The PDK used here is ASAP7 with modified .lib files: the timing, capacitance and power values were changed, while the .lef, .gds and wire RC files are unchanged. All results below are for the modified .lib, and differ from what the original PDK gives.

## src/rtl/mips_pkg.sv

```systemverilog
// Shared MIPS pipeline definitions: register-file constants and the hazard
// controller state encoding.
package mips_pkg;

  localparam int REG_ADDR_W = 5;
  localparam logic [REG_ADDR_W-1:0] REG_ZERO = 5'd0;

  localparam logic ST_RUN    = 1'b0;
  localparam logic ST_MDWAIT = 1'b1;

  typedef enum logic {
    RUN    = ST_RUN,
    MDWAIT = ST_MDWAIT
  } hz_state_e;

endpackage : mips_pkg

```

## src/rtl/hazard_ctrl_if.sv

```systemverilog
// Decode/execute hazard bundle: the pipeline (master) drives the ID/EX
// observations, the hazard controller (slave) returns the stall/flush controls.
interface hazard_ctrl_if
  import mips_pkg::*;
#(
  parameter int CNT_W = 32
) ();

  logic [REG_ADDR_W-1:0] i_id_rs;
  logic [REG_ADDR_W-1:0] i_id_rt;
  logic                  i_id_uses_rs;
  logic                  i_id_uses_rt;
  logic                  i_id_uses_hilo;
  logic                  i_ex_memread;
  logic [REG_ADDR_W-1:0] i_ex_rt;
  logic                  i_ex_redirect;
  logic                  i_ex_muldiv;

  logic                  o_pc_we;
  logic                  o_ifid_we;
  logic                  o_ifid_flush;
  logic                  o_idex_flush;
  logic                  o_hilo_busy;
  logic [CNT_W-1:0]      o_stall_cnt;
  logic [CNT_W-1:0]      o_flush_cnt;

  modport master (
    output i_id_rs, i_id_rt, i_id_uses_rs, i_id_uses_rt, i_id_uses_hilo,
           i_ex_memread, i_ex_rt, i_ex_redirect, i_ex_muldiv,
    input  o_pc_we, o_ifid_we, o_ifid_flush, o_idex_flush, o_hilo_busy,
           o_stall_cnt, o_flush_cnt
  );

  modport slave (
    input  i_id_rs, i_id_rt, i_id_uses_rs, i_id_uses_rt, i_id_uses_hilo,
           i_ex_memread, i_ex_rt, i_ex_redirect, i_ex_muldiv,
    output o_pc_we, o_ifid_we, o_ifid_flush, o_idex_flush, o_hilo_busy,
           o_stall_cnt, o_flush_cnt
  );

endinterface : hazard_ctrl_if

```

## src/rtl/hazard_perf_cnt.sv

```systemverilog
// Saturating event counter used for hazard performance statistics.
module hazard_perf_cnt #(
  parameter int CNT_W = 32
) (
  input  logic             i_clk,
  input  logic             i_rst_n,
  input  logic             i_inc,
  output logic [CNT_W-1:0] o_cnt
);

  logic [CNT_W-1:0] cnt_r;

  // Count qualifying cycles, holding at all-ones instead of wrapping.
  always_ff @(posedge i_clk or negedge i_rst_n) begin
    if (!i_rst_n) begin
      cnt_r <= {CNT_W{1'b0}};
    end else if (i_inc && (cnt_r != {CNT_W{1'b1}})) begin
      cnt_r <= cnt_r + {{(CNT_W-1){1'b0}}, 1'b1};
    end else begin
      cnt_r <= cnt_r;
    end
  end

  assign o_cnt = cnt_r;

endmodule : hazard_perf_cnt

```

## src/rtl/hazard_ctrl.sv

```systemverilog
// Pipeline hazard controller: load-use stalls, redirect squashes and MULT/DIV
// busy window. Define HAZARD_CTRL_PERF_EN to build the stall/flush counters.
module hazard_ctrl
  import mips_pkg::*;
#(
  parameter int MULDIV_LAT = 8,
  parameter int CNT_W      = 32
) (
  input  logic          i_clk,
  input  logic          i_rst_n,
  hazard_ctrl_if.slave  hz
);

  localparam logic [7:0] MD_RELOAD = 8'(MULDIV_LAT - 1);

  hz_state_e  state_r;
  logic [7:0] md_cnt_r;
  logic       load_use_s;
  logic       hilo_haz_s;
  logic       pc_we_s;
  logic       ifid_we_s;
  logic       ifid_flush_s;
  logic       idex_flush_s;

  // Hazard detection; register 0 is hard-wired so it never creates a dependency.
  always_comb begin
    load_use_s = 1'b0;
    hilo_haz_s = 1'b0;
    if (hz.i_ex_memread && (hz.i_ex_rt != REG_ZERO)) begin
      load_use_s = (hz.i_id_uses_rs && (hz.i_id_rs == hz.i_ex_rt)) ||
                   (hz.i_id_uses_rt && (hz.i_id_rt == hz.i_ex_rt));
    end else begin
      load_use_s = 1'b0;
    end
    hilo_haz_s = ((state_r == MDWAIT) || hz.i_ex_muldiv) && hz.i_id_uses_hilo;
  end

  // Mealy control outputs; a redirect squashes the ID instruction, so it wins over any stall.
  always_comb begin
    pc_we_s      = 1'b0;
    ifid_we_s    = 1'b0;
    ifid_flush_s = 1'b0;
    idex_flush_s = 1'b0;
    if (!i_rst_n) begin
      pc_we_s      = 1'b0;
      ifid_we_s    = 1'b0;
      ifid_flush_s = 1'b0;
      idex_flush_s = 1'b0;
    end else if (hz.i_ex_redirect) begin
      pc_we_s      = 1'b1;
      ifid_we_s    = 1'b1;
      ifid_flush_s = 1'b1;
      idex_flush_s = 1'b1;
    end else if (hilo_haz_s || load_use_s) begin
      idex_flush_s = 1'b1;
    end else begin
      pc_we_s      = 1'b1;
      ifid_we_s    = 1'b1;
    end
  end

  // MULT/DIV busy tracker; a redirect does not cancel an already issued operation.
  always_ff @(posedge i_clk or negedge i_rst_n) begin
    if (!i_rst_n) begin
      state_r  <= RUN;
      md_cnt_r <= 8'd0;
    end else begin
      case (state_r)
        RUN: begin
          if (hz.i_ex_muldiv) begin
            state_r  <= MDWAIT;
            md_cnt_r <= MD_RELOAD;
          end else begin
            state_r  <= RUN;
            md_cnt_r <= md_cnt_r;
          end
        end
        MDWAIT: begin
          if (hz.i_ex_muldiv) begin
            state_r  <= MDWAIT;
            md_cnt_r <= MD_RELOAD;
          end else if (md_cnt_r <= 8'd1) begin
            state_r  <= RUN;
            md_cnt_r <= 8'd0;
          end else begin
            state_r  <= MDWAIT;
            md_cnt_r <= md_cnt_r - 8'd1;
          end
        end
        default: begin
          state_r  <= RUN;
          md_cnt_r <= 8'd0;
        end
      endcase
    end
  end

  assign hz.o_pc_we      = pc_we_s;
  assign hz.o_ifid_we    = ifid_we_s;
  assign hz.o_ifid_flush = ifid_flush_s;
  assign hz.o_idex_flush = idex_flush_s;
  assign hz.o_hilo_busy  = (state_r == MDWAIT);

`ifdef HAZARD_CTRL_PERF_EN
  hazard_perf_cnt #(.CNT_W(CNT_W)) u_stall_cnt (
    .i_clk   (i_clk),
    .i_rst_n (i_rst_n),
    .i_inc   (~ifid_we_s),
    .o_cnt   (hz.o_stall_cnt)
  );

  hazard_perf_cnt #(.CNT_W(CNT_W)) u_flush_cnt (
    .i_clk   (i_clk),
    .i_rst_n (i_rst_n),
    .i_inc   (ifid_flush_s),
    .o_cnt   (hz.o_flush_cnt)
  );
`else
  assign hz.o_stall_cnt = {CNT_W{1'b0}};
  assign hz.o_flush_cnt = {CNT_W{1'b0}};
`endif

endmodule : hazard_ctrl

```

## src/flat_wrapper.sv

```systemverilog
// flat-port wrapper written by rule: the top's interface ports become plain ports
module hazard_ctrl_flat import mips_pkg::*;
#(
  parameter int MULDIV_LAT = 8,
  parameter int CNT_W      = 32
)
  (i_clk, i_rst_n, hz_i_id_rs, hz_i_id_rt, hz_i_id_uses_rs, hz_i_id_uses_rt, hz_i_id_uses_hilo, hz_i_ex_memread, hz_i_ex_rt, hz_i_ex_redirect, hz_i_ex_muldiv, hz_o_pc_we, hz_o_ifid_we, hz_o_ifid_flush, hz_o_idex_flush, hz_o_hilo_busy, hz_o_stall_cnt, hz_o_flush_cnt);
  hazard_ctrl_if #(.CNT_W(CNT_W)) hz_i ();
  input  logic i_clk;
  input  logic i_rst_n;
  input wire logic [$bits(hz_i.i_id_rs)-1:0] hz_i_id_rs;
  input wire logic [$bits(hz_i.i_id_rt)-1:0] hz_i_id_rt;
  input wire logic [$bits(hz_i.i_id_uses_rs)-1:0] hz_i_id_uses_rs;
  input wire logic [$bits(hz_i.i_id_uses_rt)-1:0] hz_i_id_uses_rt;
  input wire logic [$bits(hz_i.i_id_uses_hilo)-1:0] hz_i_id_uses_hilo;
  input wire logic [$bits(hz_i.i_ex_memread)-1:0] hz_i_ex_memread;
  input wire logic [$bits(hz_i.i_ex_rt)-1:0] hz_i_ex_rt;
  input wire logic [$bits(hz_i.i_ex_redirect)-1:0] hz_i_ex_redirect;
  input wire logic [$bits(hz_i.i_ex_muldiv)-1:0] hz_i_ex_muldiv;
  output wire logic [$bits(hz_i.o_pc_we)-1:0] hz_o_pc_we;
  output wire logic [$bits(hz_i.o_ifid_we)-1:0] hz_o_ifid_we;
  output wire logic [$bits(hz_i.o_ifid_flush)-1:0] hz_o_ifid_flush;
  output wire logic [$bits(hz_i.o_idex_flush)-1:0] hz_o_idex_flush;
  output wire logic [$bits(hz_i.o_hilo_busy)-1:0] hz_o_hilo_busy;
  output wire logic [$bits(hz_i.o_stall_cnt)-1:0] hz_o_stall_cnt;
  output wire logic [$bits(hz_i.o_flush_cnt)-1:0] hz_o_flush_cnt;
  assign hz_i.i_id_rs = hz_i_id_rs;
  assign hz_i.i_id_rt = hz_i_id_rt;
  assign hz_i.i_id_uses_rs = hz_i_id_uses_rs;
  assign hz_i.i_id_uses_rt = hz_i_id_uses_rt;
  assign hz_i.i_id_uses_hilo = hz_i_id_uses_hilo;
  assign hz_i.i_ex_memread = hz_i_ex_memread;
  assign hz_i.i_ex_rt = hz_i_ex_rt;
  assign hz_i.i_ex_redirect = hz_i_ex_redirect;
  assign hz_i.i_ex_muldiv = hz_i_ex_muldiv;
  assign hz_o_pc_we = hz_i.o_pc_we;
  assign hz_o_ifid_we = hz_i.o_ifid_we;
  assign hz_o_ifid_flush = hz_i.o_ifid_flush;
  assign hz_o_idex_flush = hz_i.o_idex_flush;
  assign hz_o_hilo_busy = hz_i.o_hilo_busy;
  assign hz_o_stall_cnt = hz_i.o_stall_cnt;
  assign hz_o_flush_cnt = hz_i.o_flush_cnt;
  hazard_ctrl #(.MULDIV_LAT(MULDIV_LAT), .CNT_W(CNT_W)) u_core (.i_clk(i_clk), .i_rst_n(i_rst_n), .hz(hz_i));
endmodule
```

## config.mk

```make
export PLATFORM = asap7
export DESIGN_NAME = hazard_ctrl_flat
export DESIGN_NICKNAME = d
export VERILOG_FILES = /design/src/rtl/mips_pkg.sv /design/src/rtl/hazard_ctrl_if.sv /design/src/rtl/hazard_perf_cnt.sv /design/src/rtl/hazard_ctrl.sv /design/src/flat_wrapper.sv
export SDC_FILE = /design/constraint.sdc
export NUM_CORES = 1
export LEC_CHECK = 0
export BUFFER_PORTS_ARGS = -buffer_cell BUFx2_ASAP7_75t_R
export CAP_MARGIN = 20
export CORE_ASPECT_RATIO = 1.2
export CORE_MARGIN = 1
export CORE_UTILIZATION = 30
export CORNER = WC
export DETAILED_ROUTE_END_ITERATION = 12
export PLACE_DENSITY = 0.63
export SETUP_SLACK_MARGIN = 40.0
export SYNTH_ARGS = -nofsm -noshare
export SYNTH_HDL_FRONTEND = slang
export SYNTH_SLANG_ARGS = --single-unit
export WC_NLDM_LIB_FILES = /design/modified/asap7sc7p5t_AO_RVT_SS_nldm_211120.lib /design/modified/asap7sc7p5t_INVBUF_RVT_SS_nldm_220122.lib /design/modified/asap7sc7p5t_OA_RVT_SS_nldm_211120.lib /design/modified/asap7sc7p5t_SIMPLE_RVT_SS_nldm_211120.lib /design/modified/asap7sc7p5t_SEQ_RVT_SS_nldm_220123.lib
```

## constraint.sdc

```tcl
# times in ps, capacitances in fF
create_clock -name i_clk -period 560 [get_ports i_clk]
set_input_delay 0 -clock i_clk [delete_from_list [all_inputs] [get_ports i_clk]]
set_output_delay 0 -clock i_clk [all_outputs]
set_load 1 [all_outputs]
```

## asap7_excerpts/config.mk

```make
# Excerpt of asap7/config.mk
# A value set with ?= is a default, which the design's own settings replace.
export DONT_USE_CELLS          = *x1p*_ASAP7* *xp*_ASAP7*
export DONT_USE_CELLS          += SDF* ICG*
export IO_PLACER_H             ?= M4
export IO_PLACER_V             ?= M5
export MIN_ROUTING_LAYER       ?= M2
export MIN_CLK_ROUTING_LAYER   ?= M4
export MAX_ROUTING_LAYER       ?= M7
```

## asap7_excerpts/tech.lef

```lef
# Excerpt of asap7/lef/asap7_tech_1x_201209.lef
LAYER M1
  TYPE ROUTING ;
  DIRECTION VERTICAL ;
  PITCH 0.036 ;
  WIDTH 0.018 ;
END M1
LAYER M2
  TYPE ROUTING ;
  DIRECTION HORIZONTAL ;
  WIDTH 0.018 ;
  PITCH 0.045 0.036 ;
END M2
LAYER M3
  TYPE ROUTING ;
  DIRECTION VERTICAL ;
  PITCH 0.036 ;
  WIDTH 0.018 ;
END M3
LAYER M4
  TYPE ROUTING ;
  DIRECTION HORIZONTAL ;
  PITCH 0.048 ;
  WIDTH 0.024 ;
END M4
LAYER M5
  TYPE ROUTING ;
  DIRECTION VERTICAL ;
  PITCH 0.048 ;
  WIDTH 0.024 ;
END M5
LAYER M6
  TYPE ROUTING ;
  DIRECTION HORIZONTAL ;
  PITCH 0.064 ;
  WIDTH 0.032 ;
END M6
LAYER M7
  TYPE ROUTING ;
  DIRECTION VERTICAL ;
  PITCH 0.064 ;
  WIDTH 0.032 ;
  TYPE ROUTING ;
  DIRECTION VERTICAL ;
END M7
# Excerpt of asap7/lef/asap7sc7p5t_28_R_1x_220121a.lef
SITE asap7sc7p5t
  CLASS CORE ;
  SIZE 0.054 BY 0.270 ;
END asap7sc7p5t
```

## asap7_excerpts/setRC.tcl

```tcl
# Excerpt of asap7/setRC.tcl
# Resistance in kohm and capacitance in fF, per um of wire. Final timing uses extracted values instead.
set_layer_rc -layer M2 -resistance 4.62311E-02 -capacitance 1.84542E-01
set_layer_rc -layer M3 -resistance 3.63251E-02 -capacitance 1.53955E-01
set_layer_rc -layer M4 -resistance 2.03083E-02 -capacitance 1.89434E-01
set_layer_rc -layer M5 -resistance 1.93005E-02 -capacitance 1.71593E-01
set_layer_rc -layer M6 -resistance 1.18619E-02 -capacitance 1.76146E-01
set_layer_rc -layer M7 -resistance 1.25311E-02 -capacitance 1.47030E-01
set_wire_rc -signal -resistance 3.23151E-02 -capacitance 1.73323E-01
set_wire_rc -clock -resistance 5.13971E-02 -capacitance 1.44549E-01
```

## asap7_excerpts/modified/cells.lib

```liberty
/* modified .lib: these are not the original PDK's values */
/* An excerpt, not the whole library; the values are the modified ones that the flow read. It holds,
   for a selection of cell families, the type with the most total area after synthesis of run 1. It
   also covers part of the worst setup path after synthesis of run 1. Delay tables are given for
   some arcs of that path, cut to the rows and columns near its slews and loads. Where several
   tables fit an arc's edges, the slowest sets its delay; tables that set no delay on this path are
   left out. The other tables are samples, cut to their first index points. All files have the units
   and conditions of the first. Everything else is left out. */
/* /design/modified/asap7sc7p5t_AO_RVT_SS_nldm_211120.lib (modified) */
library (asap7sc7p5t_AO_RVT_SS_nldm_211120) {
  delay_model : table_lookup;
  capacitive_load_unit (1,ff);
  leakage_power_unit : "1pW";
  time_unit : "1ps";
  voltage_unit : "1V";
  nom_voltage : 0.63;
  lu_table_template (delay_template_7x7_x1) {
    variable_1 : input_net_transition;
    variable_2 : total_output_net_capacitance;
  }
  cell (AO21x1_ASAP7_75t_R) {
    area : 0.08748;
    leakage_power () {
      value : 1212.63;
    }
    pin (Y) {
      direction : output;
      function : "(A1 * A2) + (B)";
    }
    pin (A1) {
      direction : input;
      capacitance : 0.658568;
    }
    pin (A2) {
      direction : input;
      capacitance : 0.676163;
    }
    pin (B) {
      direction : input;
      capacitance : 0.6773;
    }
  }
  cell (AO21x2_ASAP7_75t_R) {
    area : 0.10206;
    pin (Y) {
      direction : output;
      function : "(A1 * A2) + (B)";
      timing () {
        related_pin : "B";
        timing_sense : positive_unate;
        timing_type : combinational;
        when : "(!A1 * A2)";
        cell_fall (delay_template_7x7_x1) {
          index_1 ("20, 40");
          index_2 ("2.88, 5.76, 11.52");
          values ( \
            "51.6918, 61.2076, 77.7374", \
            "57.0631, 66.5129, 83.0505" \
          );
        }
      }
    }
    pin (A1) {
      direction : input;
      capacitance : 0.65914;
    }
    pin (A2) {
      direction : input;
      capacitance : 0.677998;
    }
    pin (B) {
      direction : input;
      capacitance : 0.678769;
    }
  }
}
/* /design/modified/asap7sc7p5t_INVBUF_RVT_SS_nldm_220122.lib (modified) */
library (asap7sc7p5t_INVBUF_RVT_SS_nldm_211120) {
  lu_table_template (delay_template_7x7_x1) {
    variable_1 : input_net_transition;
    variable_2 : total_output_net_capacitance;
  }
  power_lut_template (power_template_7x7_x1) {
    variable_1 : input_transition_time;
    variable_2 : total_output_net_capacitance;
  }
  cell (BUFx2_ASAP7_75t_R) {
    area : 0.0729;
    leakage_power () {
      value : 829.796;
    }
    pin (Y) {
      direction : output;
      function : "A";
      timing () {
        related_pin : "A";
        timing_sense : positive_unate;
        timing_type : combinational;
        cell_rise (delay_template_7x7_x1) {
          index_1 ("5, 10");
          index_2 ("1.44, 2.88, 5.76");
          values ( \
            "29.5326, 35.9428, 47.6321", \
            "31.8281, 38.267, 49.836" \
          );
        }
      }
      internal_power () {
        related_pin : "A";
        rise_power (power_template_7x7_x1) {
          index_1 ("5, 10, 20");
          index_2 ("1.44, 2.88");
          values ( \
            "0.14515, 0.151761", \
            "0.143143, 0.149533", \
            "0.138729, 0.144143" \
          );
        }
      }
    }
    pin (A) {
      direction : input;
      capacitance : 0.49637;
    }
  }
  cell (INVx1_ASAP7_75t_R) {
    area : 0.04374;
    leakage_power () {
      value : 445.51;
    }
    pin (Y) {
      direction : output;
      function : "!A";
      timing () {
        related_pin : "A";
        timing_sense : negative_unate;
        timing_type : combinational;
        cell_rise (delay_template_7x7_x1) {
          index_1 ("5, 10, 20");
          index_2 ("0.72, 1.44");
          values ( \
            "14.904, 21.935", \
            "17.5583, 24.6377", \
            "22.815, 30.0432" \
          );
        }
      }
    }
    pin (A) {
      direction : input;
      capacitance : 0.538252;
    }
  }
}
/* /design/modified/asap7sc7p5t_OA_RVT_SS_nldm_211120.lib (modified) */
library (asap7sc7p5t_OA_RVT_SS_nldm_211120) {
  lu_table_template (delay_template_7x7_x1) {
    variable_1 : input_net_transition;
    variable_2 : total_output_net_capacitance;
  }
  cell (OA211x2_ASAP7_75t_R) {
    area : 0.11664;
    pin (Y) {
      direction : output;
      function : "(A1 * B * C) + (A2 * B * C)";
      timing () {
        related_pin : "A1";
        timing_sense : positive_unate;
        timing_type : combinational;
        cell_fall (delay_template_7x7_x1) {
          index_1 ("20, 40");
          index_2 ("1.44, 2.88");
          values ( \
            "64.7604, 72.3214", \
            "70.5388, 78.1057" \
          );
        }
      }
    }
    pin (A1) {
      direction : input;
      capacitance : 0.529446;
    }
    pin (A2) {
      direction : input;
      capacitance : 0.563242;
    }
    pin (B) {
      direction : input;
      capacitance : 0.426982;
    }
    pin (C) {
      direction : input;
      capacitance : 0.438933;
    }
  }
  cell (OA21x2_ASAP7_75t_R) {
    area : 0.10206;
    leakage_power () {
      value : 1472.45;
    }
    pin (Y) {
      direction : output;
      function : "(A1 * B) + (A2 * B)";
    }
    pin (A1) {
      direction : input;
      capacitance : 0.600216;
    }
    pin (A2) {
      direction : input;
      capacitance : 0.635221;
    }
    pin (B) {
      direction : input;
      capacitance : 0.621981;
    }
  }
}
/* /design/modified/asap7sc7p5t_SIMPLE_RVT_SS_nldm_211120.lib (modified) */
library (asap7sc7p5t_SIMPLE_RVT_SS_nldm_211120) {
  lu_table_template (delay_template_7x7_x1) {
    variable_1 : input_net_transition;
    variable_2 : total_output_net_capacitance;
  }
  power_lut_template (power_template_7x7_x1) {
    variable_1 : input_transition_time;
    variable_2 : total_output_net_capacitance;
  }
  cell (AND3x1_ASAP7_75t_R) {
    area : 0.08748;
    leakage_power () {
      value : 904.68;
    }
    pin (Y) {
      direction : output;
      function : "(A * B * C)";
      timing () {
        related_pin : "A";
        timing_sense : positive_unate;
        timing_type : combinational;
        cell_rise (delay_template_7x7_x1) {
          index_1 ("5, 10, 20");
          index_2 ("0.72, 1.44");
          values ( \
            "45.3082, 53.5504", \
            "47.0184, 55.2121", \
            "50.9387, 59.1564" \
          );
        }
      }
    }
    pin (A) {
      direction : input;
      capacitance : 0.713268;
    }
    pin (B) {
      direction : input;
      capacitance : 0.664473;
    }
    pin (C) {
      direction : input;
      capacitance : 0.663446;
    }
  }
  cell (NAND3x1_ASAP7_75t_R) {
    area : 0.16038;
    leakage_power () {
      value : 521.192;
    }
    pin (Y) {
      direction : output;
      function : "(!A) + (!B) + (!C)";
      timing () {
        related_pin : "A";
        timing_sense : negative_unate;
        timing_type : combinational;
        cell_rise (delay_template_7x7_x1) {
          index_1 ("5, 10");
          index_2 ("0.72, 1.44");
          values ( \
            "23.0176, 31.2227", \
            "25.3838, 33.449" \
          );
        }
      }
    }
    pin (A) {
      direction : input;
      capacitance : 1.09682;
    }
    pin (B) {
      direction : input;
      capacitance : 1.06571;
    }
    pin (C) {
      direction : input;
      capacitance : 1.01854;
    }
  }
  cell (NOR2x2_ASAP7_75t_R) {
    area : 0.1458;
    leakage_power () {
      value : 1244.33;
    }
    pin (Y) {
      direction : output;
      function : "(!A * !B)";
      timing () {
        related_pin : "A";
        timing_sense : negative_unate;
        timing_type : combinational;
        cell_rise (delay_template_7x7_x1) {
          index_1 ("20, 40, 80");
          index_2 ("1.44, 2.88, 5.76");
          values ( \
            "23.1033, 29.1177, 40.9236", \
            "27.8511, 34.9559, 47.4991", \
            "33.6013, 42.6368, 57.8627" \
          );
        }
      }
    }
    pin (A) {
      direction : input;
      capacitance : 1.81013;
    }
    pin (B) {
      direction : input;
      capacitance : 1.92722;
    }
  }
  cell (OR2x2_ASAP7_75t_R) {
    area : 0.08748;
    leakage_power () {
      value : 1031.17;
    }
    pin (Y) {
      direction : output;
      function : "(A) + (B)";
      timing () {
        related_pin : "A";
        timing_sense : positive_unate;
        timing_type : combinational;
        cell_fall (delay_template_7x7_x1) {
          index_1 ("80, 160");
          index_2 ("1.44, 2.88");
          values ( \
            "82.3243, 90.9976", \
            "98.6312, 107.701" \
          );
        }
      }
    }
    pin (A) {
      direction : input;
      capacitance : 0.534528;
    }
    pin (B) {
      direction : input;
      capacitance : 0.550108;
    }
  }
  cell (TIEHIx1_ASAP7_75t_R) {
    area : 0.04374;
    leakage_power () {
      value : 0.609401;
    }
    pin (H) {
      direction : output;
      function : "1";
    }
  }
  cell (XNOR2x2_ASAP7_75t_R) {
    area : 0.16038;
    leakage_power () {
      value : 1869.58;
    }
    pin (Y) {
      direction : output;
      function : "(A * B) + (!A * !B)";
      timing () {
        related_pin : "A";
        timing_sense : positive_unate;
        timing_type : combinational;
        when : "B";
        cell_rise (delay_template_7x7_x1) {
          index_1 ("5, 10");
          index_2 ("1.44, 2.88");
          values ( \
            "38.0266, 45.0444", \
            "39.6047, 46.625" \
          );
        }
      }
      internal_power () {
        related_pin : "B";
        when : "!A";
        rise_power (power_template_7x7_x1) {
          index_1 ("5, 10, 20");
          index_2 ("1.44, 2.88, 5.76");
          values ( \
            "0.690766, 0.700622, 0.710162", \
            "0.684446, 0.694093, 0.70367", \
            "0.67821, 0.687914, 0.697539" \
          );
        }
      }
    }
    pin (A) {
      direction : input;
      capacitance : 0.947301;
    }
    pin (B) {
      direction : input;
      capacitance : 0.901731;
    }
  }
}
/* /design/modified/asap7sc7p5t_SEQ_RVT_SS_nldm_220123.lib (modified) */
library (asap7sc7p5t_SEQ_RVT_SS_nldm_220123) {
  lu_table_template (delay_template_7x7) {
    variable_1 : input_net_transition;
    variable_2 : total_output_net_capacitance;
  }
  power_lut_template (passive_power_template_7x1) {
    variable_1 : input_transition_time;
  }
  cell (DFFASRHQNx1_ASAP7_75t_R) {
    area : 0.37908;
    leakage_power () {
      value : 2442.68;
    }
    pin (QN) {
      direction : output;
      function : "IQN";
      timing () {
        related_pin : "CLK";
        timing_sense : non_unate;
        timing_type : rising_edge;
        cell_fall (delay_template_7x7) {
          index_1 ("5, 10");
          index_2 ("5.76, 11.52");
          values ( \
            "144.355, 182.248", \
            "146.492, 184.426" \
          );
        }
      }
    }
    pin (CLK) {
      direction : input;
      capacitance : 0.416623;
      internal_power () {
        when : "(!D * !RESETN * !SETN * !QN)";
        rise_power (passive_power_template_7x1) {
          index_1 ("5, 10");
          values ( \
            "0.280194, 0.278119" \
          );
        }
      }
    }
    pin (D) {
      direction : input;
      capacitance : 0.506699;
    }
    pin (RESETN) {
      direction : input;
      capacitance : 0.675864;
    }
    pin (SETN) {
      direction : input;
      capacitance : 0.985354;
    }
    ff (IQN,IQNN) {
      clear : "!SETN";
      clocked_on : "CLK";
      next_state : "!D";
      preset : "!RESETN";
    }
  }
}
```

The following results are with the modified .lib, not the original.
# The excerpt's cells in the synthesized netlist of run 1
# synth_cells_by_type
cell	n	area_um2
BUFx2	65	4.738
DFFASRHQNx1	9	3.412
XNOR2x2	10	1.604
AO21x1	8	0.700
AND3x1	5	0.437
OR2x2	4	0.350
INVx1	7	0.306
OA21x2	3	0.306
NAND3x1	1	0.160
NOR2x2	1	0.146
OA211x2	1	0.117
AO21x2	1	0.102
TIEHIx1	1	0.044
other types (16)	24	2.960
all cells	140	15.382

# Slew, load and delay along the worst setup path after synthesis of run 1
# No wires, ideal clock.
# synth_launch
path_type	register to register
launch_clk_at_ps	0.0
# synth_arcs
cell	arc	edge_in_out	in_slew_ps	fanout	output_load_fF	cell_delay_ps	t_out_ps
DFFASRHQNx1	CLK->QN	rise->fall	0.0	6	6.23	145.3	145.3
OR2x2	A->Y	fall->fall	105.8	2	2.04	91.3	236.6
AO21x2	B->Y	fall->fall	36.8	6	4.73	62.3	298.8
OA211x2	A1->Y	fall->fall	36.9	1	1.81	71.6	370.4
NOR2x2	A->Y	fall->rise	32.7	1	0.51	21.8	392.2
# synth_capture
arrival_time_ps	392.2
required_ps	518.0
slack_ps	125.7

The following results are with the modified .lib, not the original.
==> results of run 1 <==
==> cells by family (layout without fill, tap and decap cells) <==
kind of cell              Yosys count  after routing  synth area share [%]
AOI/OAI and AO/OA                  23             23                  16.7
xor gates and xnor gates           11             11                  11.5
buffers and inverters              74             44                  34.4
DFF                                 9              9                  22.2
other                               2             73                 0.569
and+or+nand+nor                    21             21                  14.7
==> critical path: cells and delay by family, from the launching register on <==
kind,cells,cell delay (ps)
AND/OR/NAND/NOR,2,165
flip-flops,1,135
buffers and inverters,2,75
AO/OA/AOI/OAI,1,27
==> synth_stat cells <==
cell         number  share of area [%]
AND2x2            4                2.3
AND3x1            5                2.8
AND4x1            2                1.3
AND4x2            1               0.76
AND5x2            1                1.9
AO21x1            8                4.5
AO21x2            1               0.66
AO221x2           2                2.1
AO32x1            1               0.76
AOI211x1          1                1.1
AOI21x1           3                2.3
BUFx2            65                 31
BUFx6f            1               0.95
DFFASRHQNx1       9                 22
INVx1             7                2.0
INVx5             1               0.66
NAND3x1           1                1.0
NOR2x2            1               0.95
OA211x2           1               0.76
OA21x2            3                2.0
OAI21x1           2                1.5
OAI22x1           1               0.95
OR2x2             4                2.3
OR3x1             1               0.57
OR5x1             1               0.76
TIEHIx1           1               0.28
TIELOx1           1               0.28
XNOR2x2          10                 10
XOR2x2            1                1.0
==> stage by stage <==
step	cell area (um2)	hold slack [ps]	std cells
6_report	17.9	6.11	237
5_1_grt	17.9	5.27	237
4_1_cts	17.8	6.04	236
3_5_place_dp	17.2	15.9	228
3_3_place_gp	17.2	16.8	228
2_1_floorplan	18.5	-32.8	211
==> layer usage <==
layer | track usage [%] | vias up | wire, um
M3 | 7.25 | 113 | 117
M5 | 3.02 | 0 | 34
M2 | 6.77 | 476 | 79
M6 | 0 | 0 | 0
M4 | 4.42 | 47 | 58
M1 | - | 403 | -
M7 | 0 | - | 0
==> area by class of cell <==
cell class	count	area share, %
multi-input cells	55	36.9
flip-flops and latches	9	19.1
tie cells	73	17.9
repair buffers	32	13.1
well taps	56	9.14
inverters	8	2.28
clock buffers	4	1.63
==> registers in the layout (all words and copies together) (netlist names) <==
register               count
u_core.md_cnt_r            8
u_core.hz.o_hilo_busy      1
==> what timing repair did <==
item | CTS | global route
setup buffers | 0 | 1
endpoints found under the hold margin | 11 | 0
gates resized for setup | 0 | 0
setup endpoints to repair | 0 | 2
hold buffers | 4 | 0
==> final timing paths <==
path / start / endpoint / slack, ps
min in group asynchronous: i_rst_n / u_core.md_cnt_r[6] / 23
worst min register to register: u_core.md_cnt_r[7] / u_core.md_cnt_r[7] / 97
worst max-delay path: u_core.hz.o_hilo_busy / hz_o_ifid_we / 88
worst min-delay path: hz_i_ex_muldiv / u_core.md_cnt_r[1] / 6
max in group asynchronous: i_rst_n / u_core.md_cnt_r[0] / 498
worst max register to register: u_core.hz.o_hilo_busy / u_core.md_cnt_r[6] / 105
==> power groups by stage <==
stage / combinational, mW / sequential [mW] / clock [mW]
after floorplan: 0.0240 / 0.0200 / 0
after global placement: 0.0221 / 0.0203 / 0
after detailed placement: 0.0221 / 0.0203 / 0
after CTS: 0.0225 / 0.0199 / 0.0113
after global routing: 0.0241 / 0.0200 / 0.0120
final: 0.0228 / 0.0198 / 0.0111
==> flow_summary_export.csv, run 1 <==
group,metric,value,unit
pwr,intPower,0.0363,mW
timing,worst-slew-pin-transition,113,ps
drt,drcViolationCount,0,
clocking,cts_buffer_depth,2,
cells_and_area,drive_gt1_share,36.5,%
worst_setup_path,critical_path_class,"register to output pin",
cells_and_area,mostFrequentLayoutCell,"TIELOx1",
pwr,combPwrFrac,42.5,%
die,initial_core_util,31.4,%
worst_setup_path,start_kind,"register",
logic_synthesis,yosysWarningCount,1,
logic_synthesis,synth_cell_types,29,
placed_design,io_buffers,27,
clocking,clock-sinks,9,
worst_setup_path,crit_chain,"INVx5 -> OR2x2 -> AND3x1 -> AOI211x1 -> BUFx2",
clocking,cts_root_buf,"BUFx2",
clocking,htree_levels,1,
drt,initialDrtViolationCount,36,
logic_synthesis,ys_seq_elements,9,
drt,firstDrtPassIters,3,
drt,wl_per_cell,1.22,um
timing,min_period,472,ps
timing,period_share,84.3,%
cells_and_area,layout_common_cells,"TIELOx1, BUFx2, XNOR2x2",
cells_and_area,final_nets,205,
pwr,leakagePower,83.9,nW
cells_and_area,multi_input_area,6.59,um2
worst_setup_path,path_max_fanout,7,
placed_design,detailed_place_hpwl,254,um
placed_design,place.gp.congestion,0.490,
grt,grt_pass1_vias,1145,
die,die-width,8.54,um
cells_and_area,areaGrowthSynthToFinish,16.2,%
hold_path,min_path_cells,3,
pwr,p_seq_share,36.9,%
worst_setup_path,r2r_cells,5,
timing,slew_violations,0,
grt,grt_max_degree,10,
grt,grt_pass1_wl,446,um
logic_synthesis,seq_area_frac_synth,22.2,%
timing,final_hold_viol_count,0,
worst_setup_path,critPathMaxStageDelay,135,ps
die,fp.dieH,9.84,um
logic_synthesis,syn_inst,140,
clocking,path_clk_slew,31,ps
placed_design,pre_cts_ws,116,ps
die,pin_count,92,
timing,fmax,2.12,GHz
grt,gr-total-overflow,0,
cells_and_area,seq_area,3.41,um2
timing,fin_ws,88.2,ps
timing,rsz0062_at_grt,"false",
clocking,cts_tree,"done",
drt,vias_per_cell,4.38,
drt,vias,1039,
pwr,vdd_ir_drop_max,516,uV
timing,finalSetupViolCount,0,
status,status,"completed",
pwr,power_density,3000,mW/mm2
logic_synthesis,syn_area_per_cell,0.110,um2
drt,antenna_left,0,
pwr,switchingPower,0.0173,mW
drt,wl,288,um
worst_setup_path,cp_data_required_time,560,ps
worst_setup_path,end_kind,"output pin",
cells_and_area,antennaDiodeCount,0,
pwr,p_total,0.0537,mW
cells_and_area,fillerInstances,280,
timing,skew,6.02,ps
worst_setup_path,cp.arrival,472,ps
pwr,clkPwrFrac,20.6,%
pwr,switching_share,32.1,%
clocking,cts_made_buffers,3,
grt,grtUsageTotal,4.26,%
worst_setup_path,cp_slowest_cell,"DFFASRHQNx1",
timing,slew-limit-headroom,64.7,%
hold_path,worstHoldPathType,"primary input to register",
die,die_area,84.0,um2
cells_and_area,postLayoutCoreUtil,36.5,%
timing,final.setup.tns,0,ps
logic_synthesis,synth_area,15.4,um2
die,core-area,49.0,um2
die,rows,28,
flow_run,maxCapViolations,0,
clocking,clk_latency,72,ps
(Power assumes the default switching activity.)
==> run 2: changes to the inputs <==
==> constraint.sdc (replaced) <==
# times in ps, capacitances in fF
create_clock -name i_clk -period 491 [get_ports i_clk]
set_input_delay 0 -clock i_clk [delete_from_list [all_inputs] [get_ports i_clk]]
set_output_delay 0 -clock i_clk [all_outputs]
set_load 1 [all_outputs]
The following results are with the modified .lib, not the original.
==> flow_summary_export.csv, run 2 (same netlist as run 1, synthesis figures left out) <==
group,metric,value,unit
timing,rsz0062_at_grt,"true",
placed_design,detailed_place_hpwl,258,um
cells_and_area,mostFrequentLayoutCell,"TIELOx1",
drt,vias_per_cell,4.42,
drt,initialDrtViolationCount,6,
die,die-width,8.54,um
clocking,cts_buffer_depth,2,
drt,wl,304,um
status,status,"completed",
cells_and_area,drive_gt1_share,38.5,%
die,pin_count,92,
placed_design,place.gp.congestion,0.489,
worst_setup_path,worst-path-buf-inv,1,
flow_run,maxCapViolations,0,
timing,final_hold_viol_count,0,
cells_and_area,final_nets,211,
worst_setup_path,critPathMaxStageDelay,135,ps
cells_and_area,antennaDiodeCount,0,
hold_path,worstHoldPathType,"primary input to register",
timing,min_period,447,ps
cells_and_area,postLayoutCoreUtil,37.7,%
pwr,vdd_ir_drop_max,749,uV
hold_path,worstHoldStart,"hz_i_ex_muldiv",
drt,vias,1075,
hold_path,min_path_cells,2,
worst_setup_path,cp_data_required_time,530,ps
die,die_area,84.0,um2
worst_setup_path,crit_family,"flip-flops",
pwr,leakagePower,91.2,nW
clocking,cts_tree,"done",
worst_setup_path,r2r_cells,5,
worst_setup_path,timing.rr.start,"u_core.hz.o_hilo_busy",
pwr,p_total,0.0625,mW
clocking,clock-sinks,9,
worst_setup_path,cp_slowest_cell,"DFFASRHQNx1",
cells_and_area,largest_reg_flops,8,
clocking,cts_made_buffers,3,
drt,antenna_left,0,
worst_setup_path,reg2reg_to,"u_core.md_cnt_r[6]",
timing,period_share,91.1,%
grt,gr-total-overflow,0,
timing,skew,4.16,ps
worst_setup_path,path_max_fanout,6,
timing,fmax,2.24,GHz
worst_setup_path,cp.arrival,486,ps
hold_path,min_to,"u_core.hz.o_hilo_busy",
worst_setup_path,critical_path_class,"register to register",
timing,holdWs,2.01,ps
timing,final.setup.tns,0,ps
placed_design,io_buffers,27,
cells_and_area,layout_common_cells,"TIELOx1, BUFx2, XNOR2x2",
cells_and_area,regMostFlops,"u_core.md_cnt_r",
worst_setup_path,reg2reg_slack,44,ps
worst_setup_path,crit_chain,"BUFx3 -> OR2x2 -> AO21x2 -> OA211x2 -> NOR2x2",
drt,drcViolationCount,0,
grt,grt_pass1_wl,485,um
drt,firstDrtPassIters,4,
pwr,power_density,3380,mW/mm2
die,fp.dieH,9.84,um
timing,worst-slew-pin-transition,93.4,ps
worst_setup_path,end_kind,"register",
grt,grtUsageTotal,4.63,%
timing,slew-limit-headroom,70.8,%
cells_and_area,areaGrowthSynthToFinish,20.2,%
drt,wl_per_cell,1.25,um
grt,grt_pass1_vias,1189,
die,rows,28,
clocking,clk_latency,70,ps
grt,grt_max_degree,10,
timing,slew_violations,0,
die,core-area,49.0,um2
worst_setup_path,start_kind,"register",
clocking,htree_levels,1,
clocking,cts_root_buf,"BUFx2",
die,initial_core_util,31.4,%
timing,finalSetupViolCount,0,
clocking,path_clk_slew,33,ps
-- run 2: timing repair --
action	CTS	global route
hold endpoints to repair	11	0
hold buffers	4	0
gates resized for setup	1	0
pin swaps	0	1
endpoints found under the setup margin	3	5
setup buffers	1	4
-- run 2: per-stage QoR --
step,setup WS [ps],std cells,cell area (um2)
floorplan,56.7,211,18.5
CTS,28.7,239,18.1
detailed placement,44.2,230,17.4
finish,43.9,243,18.5
global route,30.3,243,18.5
global placement,47.2,230,17.4
-- run 2: cell type report --
type,count,area [um2]
repair buffers,38,2.87
inverters,8,0.408
well taps,56,1.63
tie cells,73,3.19
flip-flops and latches,9,3.41
fillers,270,30.5
clock buffers,4,0.292
multi-input cells,55,6.68
-- run 2: worst max path at each step --
stage | slack [ps] | end | from | cells past startpoint
2_1_floorplan | 57 | u_core.md_cnt_r[6] | u_core.hz.o_hilo_busy | 4
3_3_place_gp | 47 | u_core.md_cnt_r[6] | u_core.hz.o_hilo_busy | 4
3_5_place_dp | 44 | u_core.md_cnt_r[6] | u_core.hz.o_hilo_busy | 4
4_1_cts | 29 | u_core.md_cnt_r[6] | u_core.hz.o_hilo_busy | 5
5_1_grt | 30 | u_core.md_cnt_r[6] | u_core.hz.o_hilo_busy | 5
6_report | 44 | u_core.md_cnt_r[6] | u_core.hz.o_hilo_busy | 5
-- run 2: layer usage --
metal | GRT usage, % | vias up | routed length [um]
M3 | 8.07 | 109 | 126
M1 | - | 415 | -
M4 | 4.37 | 47 | 56
M2 | 7.59 | 504 | 87
M7 | 0 | - | 0
M5 | 3.17 | 0 | 34
M6 | 0 | 0 | 0
-- run 2: power breakdown --
part	internal, mW	leakage, nW	switching [mW]
registers	0.0198	12.7	0.00216
logic	0.0158	76.9	0.0121
clock network	0.00675	1.66	0.00580
total	0.0423	91.2	0.0200
==> run 3: changes to the inputs <==
--- a/config.mk
+++ b/config.mk
@@ -12,8 +12,9 @@
 export CORE_UTILIZATION = 30
 export CORNER = WC
 export DETAILED_ROUTE_END_ITERATION = 12
+export GPL_TIMING_DRIVEN = 0
 export PLACE_DENSITY = 0.63
-export SETUP_SLACK_MARGIN = 40.0
+export SETUP_SLACK_MARGIN = 20.0
 export SYNTH_ARGS = -nofsm -noshare
 export SYNTH_HDL_FRONTEND = slang
 export SYNTH_SLANG_ARGS = --single-unit
The following results are with the modified .lib, not the original.
==> flow_summary_export.csv, run 3 (same netlist as run 1, synthesis figures left out) <==
group,metric,value,unit
timing,worst-slew-pin-transition,116,ps
timing,fmax,2.19,GHz
status,status,"completed",
clocking,cts_buffer_depth,2,
worst_setup_path,path_depth,6,
worst_setup_path,worstSetupEndpoint,"hz_o_pc_we",
worst_setup_path,worst-path-buf-inv,3,
clocking,clock-sinks,9,
drt,vias,1250,
drt,wl_per_cell,1.07,um
pwr,power_density,3000,mW/mm2
worst_setup_path,critical_path_class,"register to output pin",
worst_setup_path,cp.arrival,457,ps
clocking,cts_tree,"done",
cells_and_area,final_nets,274,
drt,firstDrtPassIters,2,
timing,min_period,457,ps
worst_setup_path,cp_data_required_time,491,ps
cells_and_area,regMostFlops,"u_core.md_cnt_r",
hold_path,worstHoldPathType,"primary input to register",
clocking,htree_levels,1,
die,fp.dieH,9.84,um
die,core-area,49.0,um2
clocking,cts_root_buf,"BUFx2",
drt,drcViolationCount,0,
pwr,leakagePower,154,nW
placed_design,io_buffers,27,
cells_and_area,areaGrowthSynthToFinish,49.9,%
flow_run,maxCapViolations,0,
clocking,path_clk_slew,34,ps
timing,finalSetupViolCount,0,
grt,grtUsageTotal,4.88,%
grt,grt_pass1_wl,511,um
die,initial_core_util,31.4,%
cells_and_area,drive_gt1_share,54.0,%
cells_and_area,postLayoutCoreUtil,47.1,%
die,pin_count,92,
timing,final.setup.tns,0,ps
cells_and_area,stdcell_area,23.1,um2
worst_setup_path,r2r_cells,5,
worst_setup_path,timing.rr.start,"u_core.hz.o_hilo_busy",
worst_setup_path,critPathMaxStageDelay,135,ps
drt,vias_per_cell,4.08,
placed_design,detailed_place_hpwl,284,um
cells_and_area,seq_area,3.41,um2
drt,wl,328,um
cells_and_area,fillerInstances,289,
worst_setup_path,path_max_fanout,2,
cells_and_area,mostFrequentLayoutCell,"BUFx2",
grt,gr-total-overflow,0,
pwr,p_total,0.0692,mW
drt,antenna_left,0,
clocking,clk_latency,71,ps
timing,final_hold_viol_count,0,
grt,grt_max_degree,10,
worst_setup_path,start_kind,"register",
grt,grt_pass1_vias,1263,
timing,slew-limit-headroom,63.9,%
timing,rsz0062_at_grt,"true",
worst_setup_path,crit_chain,"INVx5 -> OR2x2 -> AND3x1 -> AOI211x1 -> BUFx3 -> BUFx6f",
worst_setup_path,end_kind,"output pin",
worst_setup_path,cp-startpoint,"u_core.hz.o_hilo_busy",
placed_design,place.gp.congestion,0.496,
die,rows,28,
timing,slew_violations,0,
timing,period_share,93.0,%
drt,initialDrtViolationCount,5,
die,die-width,8.54,um
die,die_area,84.0,um2
worst_setup_path,reg2reg_slack,37,ps
cells_and_area,antennaDiodeCount,0,
worst_setup_path,reg2reg_to,"u_core.md_cnt_r[6]",
cells_and_area,largest_reg_flops,8,
timing,skew,5.02,ps
cells_and_area,layout_common_cells,"BUFx2, TIELOx1, XNOR2x2",
pwr,vdd_ir_drop_max,610,uV
worst_setup_path,cp_slowest_cell,"DFFASRHQNx1",
placed_design,place_area,22.1,um2
worst_setup_path,crit_family,"flip-flops",
cells_and_area,multi_input_area,6.59,um2
clocking,cts_made_buffers,3,
[run 3: worst min-delay path by stage]
stage                              start               endpoint  slack [ps]  cells after the start
after floorplan                  i_rst_n  u_core.hz.o_hilo_busy         -33                      0
after global placement           i_rst_n     u_core.md_cnt_r[6]          15                      1
after detailed placement         i_rst_n     u_core.md_cnt_r[6]          16                      1
after CTS                 hz_i_ex_muldiv     u_core.md_cnt_r[1]           5                      3
after global routing      hz_i_ex_muldiv     u_core.md_cnt_r[1]           6                      3
final                     hz_i_ex_muldiv     u_core.md_cnt_r[1]           8                      3
[run 3: worst reg2reg max path, delay by kind of cell (launching register included)]
family | cells | stage delay, ps
buffers and inverters | 1 | 59
and+or+nand+nor | 2 | 89
AOI/OAI and AO/OA | 2 | 138
DFF | 1 | 135
[run 3: final cells by class]
| cell class | instances | area share, % |
|---|---|---|
| timing repair buffer | 36 | 12.0 |
| tap | 56 | 7.08 |
| buffer | 65 | 20.6 |
| multi-input combinational | 55 | 28.6 |
| tie | 73 | 13.9 |
| clock buffer | 4 | 1.27 |
| inverter | 8 | 1.77 |
| sequential | 9 | 14.8 |
[run 3: what timing repair did]
item / in CTS / in global routing
pin swaps: 1 / 1
resized for setup: 3 / 0
hold buffers: 4 / 0
endpoints found under the hold margin: 11 / 0
endpoints found under the setup margin: 3 / 3
setup buffers: 2 / 3
[run 3: metrics by stage]
step | hold slack (ps) | std cells | setup WS (ps)
after floorplan | -32.8 | 211 | 56.7
after global placement | 15.4 | 294 | 39.5
after detailed placement | 16.1 | 294 | 35.7
after CTS | 5.46 | 304 | 11.4
after global routing | 6.41 | 306 | 16.7
final | 7.53 | 306 | 34.1
[run 3: metal layers]
metal | GRT usage, % | wire length [um] | vias to the layer above
M3 | 8.70 | 135 | 106
M4 | 3.76 | 53 | 50
M7 | 0 | 0 | -
M6 | 0 | 0 | 0
M2 | 7.87 | 100 | 553
M1 | - | - | 541
M5 | 4.08 | 39 | 0
[run 3: report_power, final]
part	total [mW]	switching [mW]	internal, mW	leakage [nW]
logic	0.0337	0.0126	0.0210	139
clock network	0.0127	0.00597	0.00675	1.66
registers	0.0227	0.00288	0.0198	12.7
total	0.0692	0.0215	0.0475	154
